[config.mk]
export PLATFORM = asap7
export DESIGN_NAME = demux1x8_tdm
export DESIGN_NICKNAME = d
export VERILOG_FILES = /design/src/rtl/demux1x8_tdm.sv
export SDC_FILE = /design/constraint.sdc
export NUM_CORES = 1
export LEC_CHECK = 0
export ABC_CLOCK_PERIOD_IN_PS = 410
export BUFFER_PORTS_ARGS = -buffer_cell BUFx3_ASAP7_75t_R
export CORE_ASPECT_RATIO = 1.5
export CORE_MARGIN = 1
export CORE_UTILIZATION = 35
export CORNER = BC
export DETAILED_ROUTE_END_ITERATION = 8
export PLACE_DENSITY = 0.51
export SETUP_SLACK_MARGIN = 40.0
export SLEW_MARGIN = 20
export SYNTH_ARGS = -nofsm -noshare
export SYNTH_HDL_FRONTEND = slang
export SYNTH_SLANG_ARGS = --single-unit
export TNS_END_PERCENT = 1
[constraint.sdc]
# times in ps, capacitances in fF
create_clock -name clk -period 410 [get_ports clk]
set_input_delay 82 -clock clk [delete_from_list [all_inputs] [get_ports clk]]
set_output_delay 82 -clock clk [all_outputs]
set_load 2 [all_outputs]
[src/rtl/demux1x8_tdm.sv]
// demux1x8_tdm: 1-to-8 TDM demux; auto mode builds 8-word frames, direct mode steers words by S2..S0.
// Latency: direct write lands on Y one cycle later; a completed frame shows on Y the cycle after its 8th word.
// Backpressure: none on din; a completed frame is dropped (sticky overrun) if the held one is unacked. Option: DEMUX_TIMEOUT_EN.
module demux1x8_tdm #(
    parameter int WIDTH   = 1,
    parameter int TIMEOUT = 16
) (
    input  logic             clk,
    input  logic             rst,
    input  logic [WIDTH-1:0] din,
    input  logic             din_valid,
    input  logic             auto,
    input  logic             S0,
    input  logic             S1,
    input  logic             S2,
    input  logic             frame_ack,
    input  logic             clr_ovr,
    output logic [WIDTH-1:0] Y0,
    output logic [WIDTH-1:0] Y1,
    output logic [WIDTH-1:0] Y2,
    output logic [WIDTH-1:0] Y3,
    output logic [WIDTH-1:0] Y4,
    output logic [WIDTH-1:0] Y5,
    output logic [WIDTH-1:0] Y6,
    output logic [WIDTH-1:0] Y7,
    output logic             frame_valid,
    output logic [2:0]       lane_ptr,
`ifdef DEMUX_TIMEOUT_EN
    output logic             timeout_err,
`endif
    output logic             overrun
);

    if (TIMEOUT < 2 || TIMEOUT > 255) begin : g_bad_timeout
        $error("demux1x8_tdm: TIMEOUT must be in 2..255");
    end

    logic [WIDTH-1:0] y_q        [8];
    logic [WIDTH-1:0] shadow     [8];
    logic [WIDTH-1:0] frame_next [8];
    logic [2:0]       sel;
    logic             complete;
    logic             publish;
    logic             drop;
    logic             tmo_hit;

    assign sel      = {S2, S1, S0};
    assign complete = auto & din_valid & (lane_ptr == 3'd7);
    assign publish  = complete & (~frame_valid | frame_ack);
    assign drop     = complete & frame_valid & ~frame_ack;

    // The 8th word is merged here so it reaches Y on the same edge it is accepted.
    always_comb begin
        frame_next = shadow;
        frame_next[lane_ptr] = din;
    end

    always_ff @(posedge clk) begin
        if (rst) begin
            lane_ptr    <= 3'd0;
            frame_valid <= 1'b0;
            for (int i = 0; i < 8; i++) begin
                y_q[i]    <= '0;
                shadow[i] <= '0;
            end
        end else if (!auto) begin
            // Direct mode also covers the 1->0 switch: partial frame and pending frame are discarded.
            lane_ptr    <= 3'd0;
            frame_valid <= 1'b0;
            for (int i = 0; i < 8; i++) begin
                shadow[i] <= '0;
            end
            if (din_valid) begin
                y_q[sel] <= din;
            end
        end else begin
            if (tmo_hit) begin
                lane_ptr <= 3'd0;
                for (int i = 0; i < 8; i++) begin
                    shadow[i] <= '0;
                end
            end else if (din_valid) begin
                shadow[lane_ptr] <= din;
                lane_ptr         <= 3'(lane_ptr + 3'd1);
            end

            if (publish) begin
                y_q         <= frame_next;
                frame_valid <= 1'b1;
            end else if (frame_ack && frame_valid) begin
                frame_valid <= 1'b0;
            end
        end
    end

    // A fresh drop takes priority over a same-cycle clear.
    always_ff @(posedge clk) begin
        if (rst) begin
            overrun <= 1'b0;
        end else if (drop) begin
            overrun <= 1'b1;
        end else if (clr_ovr) begin
            overrun <= 1'b0;
        end
    end

`ifdef DEMUX_TIMEOUT_EN
    logic [7:0] idle_cnt;

    assign tmo_hit = auto & ~din_valid & (lane_ptr != 3'd0) & (idle_cnt == 8'(TIMEOUT - 1));

    always_ff @(posedge clk) begin
        if (rst) begin
            idle_cnt    <= 8'd0;
            timeout_err <= 1'b0;
        end else begin
            timeout_err <= tmo_hit;
            if (!auto || din_valid || lane_ptr == 3'd0 || tmo_hit) begin
                idle_cnt <= 8'd0;
            end else begin
                idle_cnt <= 8'(idle_cnt + 8'd1);
            end
        end
    end
`else
    assign tmo_hit = 1'b0;
`endif

    assign Y0 = y_q[0];
    assign Y1 = y_q[1];
    assign Y2 = y_q[2];
    assign Y3 = y_q[3];
    assign Y4 = y_q[4];
    assign Y5 = y_q[5];
    assign Y6 = y_q[6];
    assign Y7 = y_q[7];

endmodule

[asap7_excerpts/config.mk]
# From asap7/config.mk (excerpt)
# A value set with ?= is a default, which the design's own settings replace.
export DONT_USE_CELLS          = *x1p*_ASAP7* *xp*_ASAP7*
export DONT_USE_CELLS          += SDF* ICG*
export MIN_ROUTING_LAYER       ?= M2
export MIN_CLK_ROUTING_LAYER   ?= M4
export MAX_ROUTING_LAYER       ?= M7
[asap7_excerpts/tech.lef]
# From asap7/lef/asap7_tech_1x_201209.lef (excerpt)
LAYER M1
  TYPE ROUTING ;
  DIRECTION VERTICAL ;
  PITCH 0.036 ;
  WIDTH 0.018 ;
END M1
LAYER M2
  TYPE ROUTING ;
  DIRECTION HORIZONTAL ;
  WIDTH 0.018 ;
  PITCH 0.045 0.036 ;
END M2
LAYER M3
  TYPE ROUTING ;
  DIRECTION VERTICAL ;
  PITCH 0.036 ;
  WIDTH 0.018 ;
END M3
LAYER M4
  TYPE ROUTING ;
  DIRECTION HORIZONTAL ;
  PITCH 0.048 ;
  WIDTH 0.024 ;
END M4
LAYER M5
  TYPE ROUTING ;
  DIRECTION VERTICAL ;
  PITCH 0.048 ;
  WIDTH 0.024 ;
END M5
LAYER M6
  TYPE ROUTING ;
  DIRECTION HORIZONTAL ;
  PITCH 0.064 ;
  WIDTH 0.032 ;
END M6
LAYER M7
  TYPE ROUTING ;
  DIRECTION VERTICAL ;
  PITCH 0.064 ;
  WIDTH 0.032 ;
  TYPE ROUTING ;
  DIRECTION VERTICAL ;
END M7
# From asap7/lef/asap7sc7p5t_28_R_1x_220121a.lef (excerpt)
SITE asap7sc7p5t
  CLASS CORE ;
  SIZE 0.054 BY 0.270 ;
END asap7sc7p5t
[asap7_excerpts/setRC.tcl]
# From asap7/setRC.tcl (excerpt)
# kohm/um and fF/um, for estimates until the routed wires are extracted.
set_layer_rc -layer M2 -resistance 4.62311E-02 -capacitance 1.84542E-01
set_layer_rc -layer M3 -resistance 3.63251E-02 -capacitance 1.53955E-01
set_layer_rc -layer M4 -resistance 2.03083E-02 -capacitance 1.89434E-01
set_layer_rc -layer M5 -resistance 1.93005E-02 -capacitance 1.71593E-01
set_layer_rc -layer M6 -resistance 1.18619E-02 -capacitance 1.76146E-01
set_layer_rc -layer M7 -resistance 1.25311E-02 -capacitance 1.47030E-01
set_wire_rc -signal -resistance 3.23151E-02 -capacitance 1.73323E-01
set_wire_rc -clock -resistance 5.13971E-02 -capacitance 1.44549E-01
[asap7_excerpts/cells.lib]
/* An excerpt, not the whole library; the values are those that the flow read. Cells: for some kinds
   of gate, the type with the most instances after synthesis of the first run. It also covers part
   of the worst setup path after synthesis of the first run. Some of that path's arcs have their
   delay table, with only the index points near the path's slews and loads. Where several tables fit
   an arc's edges, the slowest sets its delay; tables that set no delay on this path are left out.
   All files have the units and conditions of the first. Everything else is left out. */
/* asap7/lib/NLDM/asap7sc7p5t_AO_RVT_FF_nldm_211120.lib.gz */
library (asap7sc7p5t_AO_RVT_FF_nldm_211120) {
  delay_model : table_lookup;
  capacitive_load_unit (1,ff);
  leakage_power_unit : "1pW";
  time_unit : "1ps";
  voltage_unit : "1V";
  input_threshold_pct_fall : 50;
  input_threshold_pct_rise : 50;
  nom_temperature : 0;
  nom_voltage : 0.77;
  output_threshold_pct_fall : 50;
  output_threshold_pct_rise : 50;
  slew_lower_threshold_pct_fall : 10;
  slew_lower_threshold_pct_rise : 10;
  slew_upper_threshold_pct_fall : 90;
  slew_upper_threshold_pct_rise : 90;
  operating_conditions (PVT_0P77V_0C) {
    process : 1;
    temperature : 0;
    voltage : 0.77;
  }
  lu_table_template (delay_template_7x7_x1) {
    variable_1 : input_net_transition;
    variable_2 : total_output_net_capacitance;
  }
  cell (AO21x1_ASAP7_75t_R) {
    area : 0.08748;
    pin (Y) {
      direction : output;
      function : "(A1 * A2) + (B)";
      timing () {
        related_pin : "A1";
        timing_sense : positive_unate;
        timing_type : combinational;
        cell_rise (delay_template_7x7_x1) {
          index_1 ("5, 10, 20, 40");
          index_2 ("0.72, 1.44");
          values ( \
            "12.3055, 14.5756", \
            "13.1817, 15.4555", \
            "14.6324, 16.9478", \
            "16.6418, 18.9863" \
          );
        }
      }
    }
    pin (A1) {
      direction : input;
      capacitance : 0.620008;
    }
    pin (A2) {
      direction : input;
      capacitance : 0.634173;
    }
    pin (B) {
      direction : input;
      capacitance : 0.634463;
    }
  }
}
/* asap7/lib/NLDM/asap7sc7p5t_INVBUF_RVT_FF_nldm_220122.lib.gz */
library (asap7sc7p5t_INVBUF_RVT_FF_nldm_211120) {
  lu_table_template (delay_template_7x7_x1) {
    variable_1 : input_net_transition;
    variable_2 : total_output_net_capacitance;
  }
  cell (BUFx12f_ASAP7_75t_R) {
    area : 0.26244;
    pin (Y) {
      direction : output;
      function : "A";
      timing () {
        related_pin : "A";
        timing_sense : positive_unate;
        timing_type : combinational;
        cell_rise (delay_template_7x7_x1) {
          index_1 ("10, 20, 40, 80");
          index_2 ("5.76, 11.52");
          values ( \
            "13.2901, 15.1454", \
            "15.7783, 17.655", \
            "19.1883, 21.0962", \
            "23.5832, 25.5927" \
          );
        }
      }
    }
    pin (A) {
      direction : input;
      capacitance : 2.60175;
    }
  }
  cell (BUFx6f_ASAP7_75t_R) {
    area : 0.1458;
    pin (Y) {
      direction : output;
      function : "A";
      timing () {
        related_pin : "A";
        timing_sense : positive_unate;
        timing_type : combinational;
        cell_fall (delay_template_7x7_x1) {
          index_1 ("5, 10, 20");
          index_2 ("5.76, 11.52");
          values ( \
            "13.293, 16.0337", \
            "14.9841, 17.745", \
            "18.0847, 20.795" \
          );
        }
      }
    }
    pin (A) {
      direction : input;
      capacitance : 1.33316;
    }
  }
  cell (INVx1_ASAP7_75t_R) {
    area : 0.04374;
    leakage_power () {
      value : 32.6162;
    }
    pin (Y) {
      direction : output;
      function : "!A";
    }
    pin (A) {
      direction : input;
      capacitance : 0.683716;
    }
  }
}
/* asap7/lib/NLDM/asap7sc7p5t_OA_RVT_FF_nldm_211120.lib.gz */
library (asap7sc7p5t_OA_RVT_FF_nldm_211120) {
  lu_table_template (delay_template_7x7_x1) {
    variable_1 : input_net_transition;
    variable_2 : total_output_net_capacitance;
  }
  cell (OA211x2_ASAP7_75t_R) {
    area : 0.11664;
    leakage_power () {
      value : 109.87;
    }
    pin (Y) {
      direction : output;
      function : "(A1 * B * C) + (A2 * B * C)";
    }
    pin (A1) {
      direction : input;
      capacitance : 0.541166;
    }
    pin (A2) {
      direction : input;
      capacitance : 0.570419;
    }
    pin (B) {
      direction : input;
      capacitance : 0.437017;
    }
    pin (C) {
      direction : input;
      capacitance : 0.447261;
    }
  }
  cell (OA221x2_ASAP7_75t_R) {
    area : 0.23328;
    pin (Y) {
      direction : output;
      function : "(A1 * B1 * C) + (A1 * B2 * C) + (A2 * B1 * C) + (A2 * B2 * C)";
      timing () {
        related_pin : "B1";
        timing_sense : positive_unate;
        timing_type : combinational;
        when : "(A1 * !A2 * !B2 * C)";
        cell_rise (delay_template_7x7_x1) {
          index_1 ("5, 10, 20");
          index_2 ("1.44, 2.88");
          values ( \
            "15.9008, 18.4946", \
            "16.9185, 19.5116", \
            "18.8869, 21.4899" \
          );
        }
      }
    }
    pin (A1) {
      direction : input;
      capacitance : 0.961795;
    }
    pin (A2) {
      direction : input;
      capacitance : 1.02501;
    }
    pin (B1) {
      direction : input;
      capacitance : 0.942725;
    }
    pin (B2) {
      direction : input;
      capacitance : 1.00898;
    }
    pin (C) {
      direction : input;
      capacitance : 0.985599;
    }
  }
}
/* asap7/lib/NLDM/asap7sc7p5t_SIMPLE_RVT_FF_nldm_211120.lib.gz */
library (asap7sc7p5t_SIMPLE_RVT_FF_nldm_250407) {
  lu_table_template (delay_template_7x7) {
    variable_1 : input_net_transition;
    variable_2 : total_output_net_capacitance;
  }
  cell (NAND2x1_ASAP7_75t_R) {
    area : 0.08748;
    cell_leakage_power : 73.0228;
    leakage_power () {
      value : 73.0228;
    }
    pin (Y) {
      direction : output;
      function : "(!A) + (!B)";
    }
    pin (A) {
      direction : input;
      capacitance : 1.07898;
    }
    pin (B) {
      direction : input;
      capacitance : 1.08055;
    }
  }
  cell (NAND2x2_ASAP7_75t_R) {
    area : 0.1458;
    pin (Y) {
      direction : output;
      function : "(!A) + (!B)";
      timing () {
        related_pin : "B";
        timing_sense : negative_unate;
        timing_type : combinational;
        cell_rise (delay_template_7x7) {
          index_1 ("10, 20, 40");
          index_2 ("1.44, 2.88, 5.76");
          values ( \
            "7.92297, 10.0419, 14.0515", \
            "10.1703, 12.9648, 17.418", \
            "13.4707, 17.103, 22.9483" \
          );
        }
      }
    }
    pin (A) {
      direction : input;
      capacitance : 2.09909;
    }
    pin (B) {
      direction : input;
      capacitance : 2.22176;
    }
  }
}
/* asap7/lib/NLDM/asap7sc7p5t_SEQ_RVT_FF_nldm_220123.lib */
library (asap7sc7p5t_SEQ_RVT_FF_nldm_220123) {
  cell (DFFHQNx1_ASAP7_75t_R) {
    area : 0.2916;
    leakage_power () {
      value : 150.698;
    }
    pin (QN) {
      direction : output;
      function : "IQN";
    }
    pin (CLK) {
      direction : input;
      capacitance : 0.52201;
    }
    pin (D) {
      direction : input;
      capacitance : 0.62135;
    }
    ff (IQN,IQNN) {
      clocked_on : "CLK";
      next_state : "!D";
    }
  }
}
### After elaboration in Yosys (flattened, before gate mapping)

Index checks and enable logic that the tools add are counted.

* bits of input ports: 10
* register bits after elaboration: 21

* reduce and logical (&&, ||, !) cells: 8
* muxes and demuxes: 13
* magnitude comparators: 4
* add/sub/neg operators: 1
* bitwise operators: 11
* equal/unequal tests: 2

Operators with widths (number)
* $mux 8: 3
* $bwmux 8: 2
* $ge 4x4->1 const B: 2
* $lt 4x1->1 const B: 2
* $not 3->4: 2
* $demux 1 s3: 2
* $mux 1: 6
* $reduce_bool 2->1: 3
* $and 1x1->1: 5
* $add 3x1->3 const B: 1
* $eq 3x3->1 const B: 1
* $logic_and 1x1->1: 3
* $not 1->1: 3
* $ne 2x1->1 const B: 1
* $reduce_and 2->1: 1
* $reduce_or 2->1: 1
* $or 1x1->1: 1

### Longest topological paths before layout

Gate-level depths: netlist of the first run.

* depth in word-level cells: 8
* depth in mapped cells: 6

### Worst setup path before layout of the first run

OpenSTA, ideal clock, no wires.

* path type: input-to-reg
* start: input port din_valid
* end: register y_q (netlist bit Y4)
* slack: 209.8 ps
* data required time: 394.9 ps
* setup time: 15.1 ps
* stages on the path: 6
* arrival time: 185.2 ps
* cell sequence: BUFx6f -> OA211x2 -> NAND2x2 -> BUFx12f -> AO21x1 -> OA221x2

* longest elaborated chain between the ends: 5
* elaborated cells between the ends (all ways): 6

RTL lines
* start: declaration: RTL line 11 `input logic din_valid,`
* $and 1x1->1 (2 in a row): RTL line 48 `assign complete = auto & din_valid & (lane_ptr == 3'd7);`
* $and 1x1->1: RTL line 49 `assign publish = complete & (~frame_valid | frame_ack);`
* $ne 2x1->1 (no source line)
* $reduce_and 2->1 (no source line) (*)
* end signal: indexed assignment: RTL line 74 `y_q[sel] <= din;`
* end signal: assignment: RTL line 88 `y_q <= frame_next;`
* end: declaration: RTL line 38 `logic [WIDTH-1:0] y_q [8];`

Every way passes the cells marked *; elsewhere a longest branch is shown, timed or not.
A chain may end at the register's enable or synchronous reset.

### Worst setup path after layout of the first run

* start: register lane_ptr[1]
* end: output port lane_ptr[1]

RTL lines
* start: declaration: RTL line 27 `output logic [2:0] lane_ptr,`
* start signal: assignment: RTL line 84 `lane_ptr <= 3'(lane_ptr + 3'd1);`

No word-level cell between the ends.

### The excerpt's cells in the synthesized netlist of the first run

Cells by type
* DFFHQNx1: number 21, total area 6.124 um^2
* NAND2x1: number 18, total area 1.575 um^2
* INVx1: number 18, total area 0.787 um^2
* OA211x2: number 14, total area 1.633 um^2
* BUFx6f: number 7, total area 1.021 um^2
* OA221x2: number 6, total area 1.400 um^2
* AO21x1: number 3, total area 0.262 um^2
* BUFx12f: number 1, total area 0.262 um^2
* NAND2x2: number 1, total area 0.146 um^2
* other types (19): number 75, total area 7.465 um^2
* all cells: number 164, total area 20.674 um^2

### Worst setup path after synthesis of the first run, arc by arc

OpenSTA, ideal clock, no wires.

* path type: input-to-reg
* arrival at the input port: 82.0 ps

Arc by arc
* BUFx6f: arc A -> Y, transitions fall -> fall, input slew 0.0 ps, load 6.13 fF, arc delay 11.8 ps
* OA211x2: arc C -> Y, transitions fall -> fall, input slew 8.6 ps, load 2.22 fF, arc delay 29.8 ps
* NAND2x2: arc B -> Y, transitions fall -> rise, input slew 13.2 ps, load 5.30 fF, arc delay 14.5 ps
* BUFx12f: arc A -> Y, transitions rise -> rise, input slew 23.4 ps, load 10.48 fF, arc delay 17.9 ps
* AO21x1: arc A1 -> Y, transitions rise -> rise, input slew 10.2 ps, load 0.94 fF, arc delay 13.9 ps
* OA221x2: arc B1 -> Y, transitions rise -> rise, input slew 9.2 ps, load 0.62 fF, arc delay 15.3 ps

* arrival time: 185.2 ps
* data required time: 394.9 ps
* slack: 209.8 ps

==> results of run 1 <==
-- worst max-delay path, stage by stage, from the launching register on --
cell	delay, ps
DFFHQNx1_ASAP7_75t_R	81
INVx2_ASAP7_75t_R	30
BUFx3_ASAP7_75t_R	23
-- cells in the final DEF, fill, tap and decap left out, drive strengths merged, types with 3 or more instances in the layout --
| cell | count |
|---|---|
| BUF | 26 |
| AO21 | 3 |
| NAND2 | 19 |
| OA211 | 14 |
| INV | 23 |
| AND3 | 10 |
| OAI21 | 5 |
| OA221 | 6 |
| AND4 | 4 |
| DFFHQN | 21 |
| AO32 | 6 |
| OR5 | 3 |
| OR3 | 9 |
| OR4 | 13 |
| OA21 | 3 |
-- worst paths after layout --
path / slack [ps] / endpoint / start / cells after the start
setup / recovery: 156 / lane_ptr[1] / lane_ptr[1] / 2
hold / removal: 47 / shadow[7] / shadow[7] / 2
setup reg to reg: 205 / Y1 / lane_ptr[1] / 4
hold reg to reg: 47 / shadow[7] / shadow[7] / 2
-- power by group through the flow --
stage	logic (mW)	registers [mW]	clock network, mW
finish	0.0210	0.0799	0.0379
global placement	0.0208	0.0831	0
global route	0.0218	0.0801	0.0412
detailed placement	0.0208	0.0831	0
floorplan	0.0190	0.0819	0
CTS	0.0209	0.0800	0.0390
-- logic make-up after synthesis --
| kind of cell | Yosys count |
|---|---|
| AND/OR/NAND/NOR | 66 |
| AO/OA/AOI/OAI | 39 |
| flip-flops | 21 |
| buffers and inverters | 38 |
-- layout make-up --
class / count / area, um2 / share of cell area
clock buffer: 4 / 0.292 / 0.0127
inverter: 23 / 1.08 / 0.0470
multi-input combinational: 105 / 11.5 / 0.503
sequential: 21 / 6.12 / 0.267
tap: 68 / 1.98 / 0.0864
timing repair buffer: 22 / 1.92 / 0.0839
-- registers in the layout, summed over array words and instances (netlist names) --
signal	cells
Y5	1
shadow	8
Y1	1
Y2	1
Y6	1
lane_ptr	3
Y4	1
Y7	1
Y3	1
frame_valid	1
overrun	1
Y0	1
-- routing by layer --
metal,part of all wire,GRT usage
M7,0,0
M2,0.35,0.109
M3,0.52,0.114
M4,0.076,0.0159
M6,0,0
M5,0.049,0.0252
==> flow_metrics.py, run 1 <==
metrics = {
    "timing": {
        "final.hold.worst_slack_ps": 47.5,
        "finalCritPeriodShare": 0.618,
        "max-slew-margin-rel": 0.692,
        "tightest_slew_ps": 98.4,
        "final-hold-violation-count": 0,
        "grt_setup_unrepaired": "no",
        "postLayoutSetupSlackWorst_ps": 156,
        "final.min_clock_period_ps": 254,
        "slew_viol_final": 0,
        "max_freq_ghz": 3.94,
        "setup-violations-final": 0,
        "setup_total_negative_slack_ps": 0,
        "clock-skew-final_ps": 2.58,
    },
    "clock_network": {
        "insertion_delay_ps": 35,
        "cts.hold.buffers_added": 0,
        "cts_buffer_depth": 2,
        "cts_root_buffer": "BUFx2_ASAP7_75t_R",
        "cts_tree": "built",
        "ctsHtreeMaxLevel": 1,
        "sink_count": 21,
        "cts_post_setup_buffers_inserted": 0,
        "cts_inserted_buffers": 3,
        "ctsResizeCount": 0,
        "cts.clk_slew.worst_paths_ps": 27,
    },
    "finish": {
        "fillCellCount": 317,
        "finalInstanceArea_um2": 22.9,
        "finalNonFillerCells": 243,
        "postLayoutCoreUtil": 0.403,
        "finalNetCount": 186,
        "antennaDiodeCount": 0,
        "drive_gt1_frac": 0.349,
        "layout-area-overhead-vs-synth_pct": 11.0,
    },
    "setup_path": {
        "critPathArrivalTime_ps": 172,
        "crit_path_max_fanout": 16,
        "worstPathRequired_ps": 328,
        "cp-start-kind": "register",
        "critical_path_class": "reg -> out",
        "endpoint_kind": "output port",
    },
    "yosys": {
        "ys_ff_latch": 21,
        "synthXorXnorAreaFrac": 0,
        "yosys_warnings": 1,
        "async_reset_ff_frac": 0,
        "post-synth-top-count-cell": "DFFHQNx1_ASAP7_75t_R",
        "mappedNetlistNets": 174,
        "commonest_cells_in_the_netlist": "21 x DFFHQNx1_ASAP7_75t_R, 18 x INVx1_ASAP7_75t_R, 18 x NAND2x1_ASAP7_75t_R, 14 x OA211x2_ASAP7_75t_R, 11 x OR4x1_ASAP7_75t_R",
        "yosys.area.top_type_share": 0.296,
        "synth-adder-area-share": 0,
        "synthesis.area_per_instance_um2": 0.126,
        "netlist_top_cells_area": "DFFHQNx1_ASAP7_75t_R 30%, OA211x2_ASAP7_75t_R 7.9%, NAND2x1_ASAP7_75t_R 7.6%, OA221x2_ASAP7_75t_R 6.8%, OR4x1_ASAP7_75t_R 5.4%",
        "yosys.area_share.simple": 0.311,
        "synth_largest_area_cell": "DFFHQNx1_ASAP7_75t_R",
        "synth.distinct_cells": 28,
        "synth_top_flop_cell": "DFFHQNx1_ASAP7_75t_R",
        "dominant_combinational_cell_family_by_area_after_synthesis": "simple AND/OR/NAND/NOR gates",
        "syn_area_um2": 20.7,
        "synth-seq-area-share": 0.296,
        "syn_inst": 164,
        "synth_compound_area_frac": 0.248,
    },
    "pwr": {
        "p_per_area_mw_per_mm2": 6050,
        "ir_worst_vdd_v": 0.00135,
        "combPwrFrac": 0.151,
        "switching_share": 0.283,
        "static-leakage-power_nw": 14.0,
        "clock_power_share": 0.273,
        "netSwitchingPower_mw": 0.0392,
        "power_report.internal_total_mw": 0.0996,
        "p_seq_frac": 0.576,
        "report.power.total_mw": 0.139,
    },
    "global_route": {
        "grt_max_degree": 22,
        "grt_pass1_wl_um": 669,
        "gr-total-overflow": 0,
        "first_global_vias": 1494,
        "track_usage": 0.0545,
    },
    "detailed_routing": {
        "m3RoutedLength_um": 212,
        "antenna_violating_nets_post_route": 0,
        "drt_drc_violations_left": 0,
        "detail_route.wl_per_cell_um": 1.68,
        "wl_um": 409,
        "detailed_route_iter0_violations": 22,
        "routed_via_density": 6.46,
        "vias": 1570,
        "drt-pass1-iter-count": 2,
        "m2_length_um": 145,
        "wl_m4_um": 31,
    },
    "die": {
        "die-height_um": 11.4,
        "ios": 23,
        "placementRows": 34,
        "die_w_um": 8.28,
        "core_region_area_um2": 57.0,
        "initial_cell_density_of_the_core": 0.363,
        "floorplan.die_area_um2": 94.4,
    },
    "placed_design": {
        "post_dp_cell_area_um2": 22.7,
        "place_ws_ps": 184,
        "cell_count_after_placement": 239,
        "numPortBuffers": 22,
        "place.detailed.hpwl_um": 305,
        "place.gp.congestion": 0.528,
    },
    "job": {
        "cap_viol_max_count": 0,
    },
    "status": {
        "status": "finished, final reports clean",
    },
    "hold_path": {
        "hold_class": "reg -> reg",
    },
}
Power figures use the tool's default switching activity.
==> run 2, diff against run 1 <==
ABC_CLOCK_PERIOD_IN_PS = 250   (was 410)
clock period = 250 ps   (was 410 ps; I/O delays follow)
==> run 2 against run 1 <==
Compared with the run above:
- sequential cell count stayed put
- cell count is 1.2% higher
- global-route usage is 0.097 points higher
- critical path type unchanged
- critical endpoint is now lane_ptr[0]
==> flow_metrics.py, run 2 (synthesis gave the netlist of run 1 again) <==
metrics = {
    "finish": {
        "final_common_cell": "BUFx3_ASAP7_75t_R",
        "drive_gt1_frac": 0.371,
        "largest_register_ffs": 8,
        "top_register": "shadow",
        "fillCellCount": 324,
        "layout-area-overhead-vs-synth_pct": 13.2,
        "finalNetCount": 189,
        "finalNonFillerCells": 246,
        "mostFrequentLayoutCells": "25 x BUFx3_ASAP7_75t_R, 19 x DFFHQNx1_ASAP7_75t_R, 18 x INVx1_ASAP7_75t_R, 18 x NAND2x1_ASAP7_75t_R, 14 x OA211x2_ASAP7_75t_R",
        "layout_top_registers": "shadow (8), lane_ptr (3)",
        "antennaDiodeCount": 0,
        "postLayoutCoreUtil": 0.410,
    },
    "timing": {
        "setup-violations-final": 0,
        "tightest_slew_ps": 57.6,
        "setup_total_negative_slack_ps": 0,
        "slew_viol_final": 0,
        "final.min_clock_period_ps": 207,
        "finalCritPeriodShare": 0.829,
        "grt_setup_unrepaired": "yes",
        "clock-skew-final_ps": 3.81,
        "max-slew-margin-rel": 0.820,
        "max_freq_ghz": 4.83,
        "final-hold-violation-count": 0,
        "final.hold.worst_slack_ps": 13.6,
    },
    "global_route": {
        "gr-usage-m2": 0.115,
        "grt_pass1_wl_um": 688,
        "grt_most_used_layer": "M3",
        "globalRoutem4Util": 0.0124,
        "global_route.usage.m3": 0.121,
        "grt_max_degree": 22,
        "gr-total-overflow": 0,
        "first_global_vias": 1484,
        "track_usage": 0.0554,
    },
    "detailed_routing": {
        "antenna_violating_nets_post_route": 0,
        "detail_route.wl_per_cell_um": 1.70,
        "drt-pass1-iter-count": 2,
        "drt_drc_violations_left": 0,
        "routed_via_density": 6.28,
        "vias": 1546,
        "detailed_route_iter0_violations": 12,
        "wl_um": 417,
    },
    "placed_design": {
        "place.detailed.hpwl_um": 315,
        "place.gp.congestion": 0.487,
        "numPortBuffers": 22,
        "cell_count_after_placement": 242,
    },
    "setup_path": {
        "critPathArrivalTime_ps": 157,
        "worstPathRequired_ps": 200,
        "crit_path_max_fanout": 9,
        "cp-start-kind": "register",
        "reg2reg_depth": 5,
        "endpoint_kind": "output port",
        "critical_path_class": "reg -> out",
    },
    "die": {
        "initial_cell_density_of_the_core": 0.363,
        "die-height_um": 11.4,
        "core_region_area_um2": 57.0,
        "die_w_um": 8.28,
        "ios": 23,
        "placementRows": 34,
        "floorplan.die_area_um2": 94.4,
    },
    "clock_network": {
        "insertion_delay_ps": 37,
        "ctsHtreeMaxLevel": 1,
        "sink_count": 21,
        "cts_post_setup_buffers_inserted": 0,
        "cts_root_buffer": "BUFx2_ASAP7_75t_R",
        "cts_tree": "built",
        "cts_buffer_depth": 2,
        "cts_inserted_buffers": 3,
        "cts.clk_slew.worst_paths_ps": 31,
    },
    "pwr": {
        "combPwrFrac": 0.141,
        "ir_worst_vdd_v": 0.00190,
        "switching_share": 0.263,
        "power_report.internal_total_mw": 0.186,
        "netSwitchingPower_mw": 0.0664,
        "clock_power_share": 0.342,
        "static-leakage-power_nw": 14.7,
        "p_seq_frac": 0.517,
        "p_per_area_mw_per_mm2": 10800,
    },
    "hold_path": {
        "count_of_cells_along_the_worst_hold_path": 2,
        "hold_class": "in -> reg",
    },
    "job": {
        "cap_viol_max_count": 0,
    },
    "status": {
        "status": "finished, final reports clean",
    },
}
==> run 2: metal layers <==
layer | vias to the layer above | wire (um)
M1 | 623 | -
M7 | - | 0
M5 | 0 | 12
M2 | 834 | 156
M3 | 73 | 226
M6 | 0 | 0
M4 | 16 | 23
==> run 2: path summary, 6_finish.rpt <==
path / startpoint / end / slack (ps)
max: lane_ptr[0] / lane_ptr[0] / 43
min: rst / overrun / 14
max reg2reg: lane_ptr[0] / Y6 / 72
min reg2reg: shadow[7] / shadow[7] / 48
==> run 2: layout make-up <==
type | count | area (um2) | share of cell area
Multi-Input combinational cell | 105 | 11.5 | 0.493
Timing Repair Buffer | 25 | 2.19 | 0.0935
Sequential cell | 21 | 6.15 | 0.263
Inverter | 23 | 1.08 | 0.0461
Clock buffer | 4 | 0.452 | 0.0193
Tap cell | 68 | 1.98 | 0.0847
==> run 2: power groups by stage <==
stage / Sequential (mW) / Combinational (mW) / Clock [mW]
after floorplan: 0.134 / 0.0311 / 0
after global placement: 0.135 / 0.0355 / 0
after detailed placement: 0.135 / 0.0356 / 0
after CTS: 0.130 / 0.0357 / 0.0882
after global routing: 0.131 / 0.0373 / 0.0907
final: 0.130 / 0.0356 / 0.0864
==> run 2: metrics by stage <==
stage                     power [mW]  setup WS (ps)  instance area [um2]
final                          0.252           42.9                 23.4
after global routing           0.259           37.9                 23.4
after CTS                      0.254           42.5                 23.4
after detailed placement       0.171           56.6                 22.9
after global placement         0.171           57.4                 22.9
after floorplan                0.165           81.8                 20.7
==> run 2: critical path, stage by stage, from the launching register on <==
cell	delay (ps)
DFFHQNx2_ASAP7_75t_R	61
BUFx3_ASAP7_75t_R	25
INVx2_ASAP7_75t_R	15
BUFx3_ASAP7_75t_R	18
==> run 2: what timing repair did <==
| action | in CTS | in global routing |
|---|---|---|
| gates cloned | 0 | 0 |
| endpoints found under the setup margin | 1 | 2 |
| gates resized for setup | 1 | 1 |
| pin swaps | 0 | 0 |
| hold buffers | 0 | 0 |
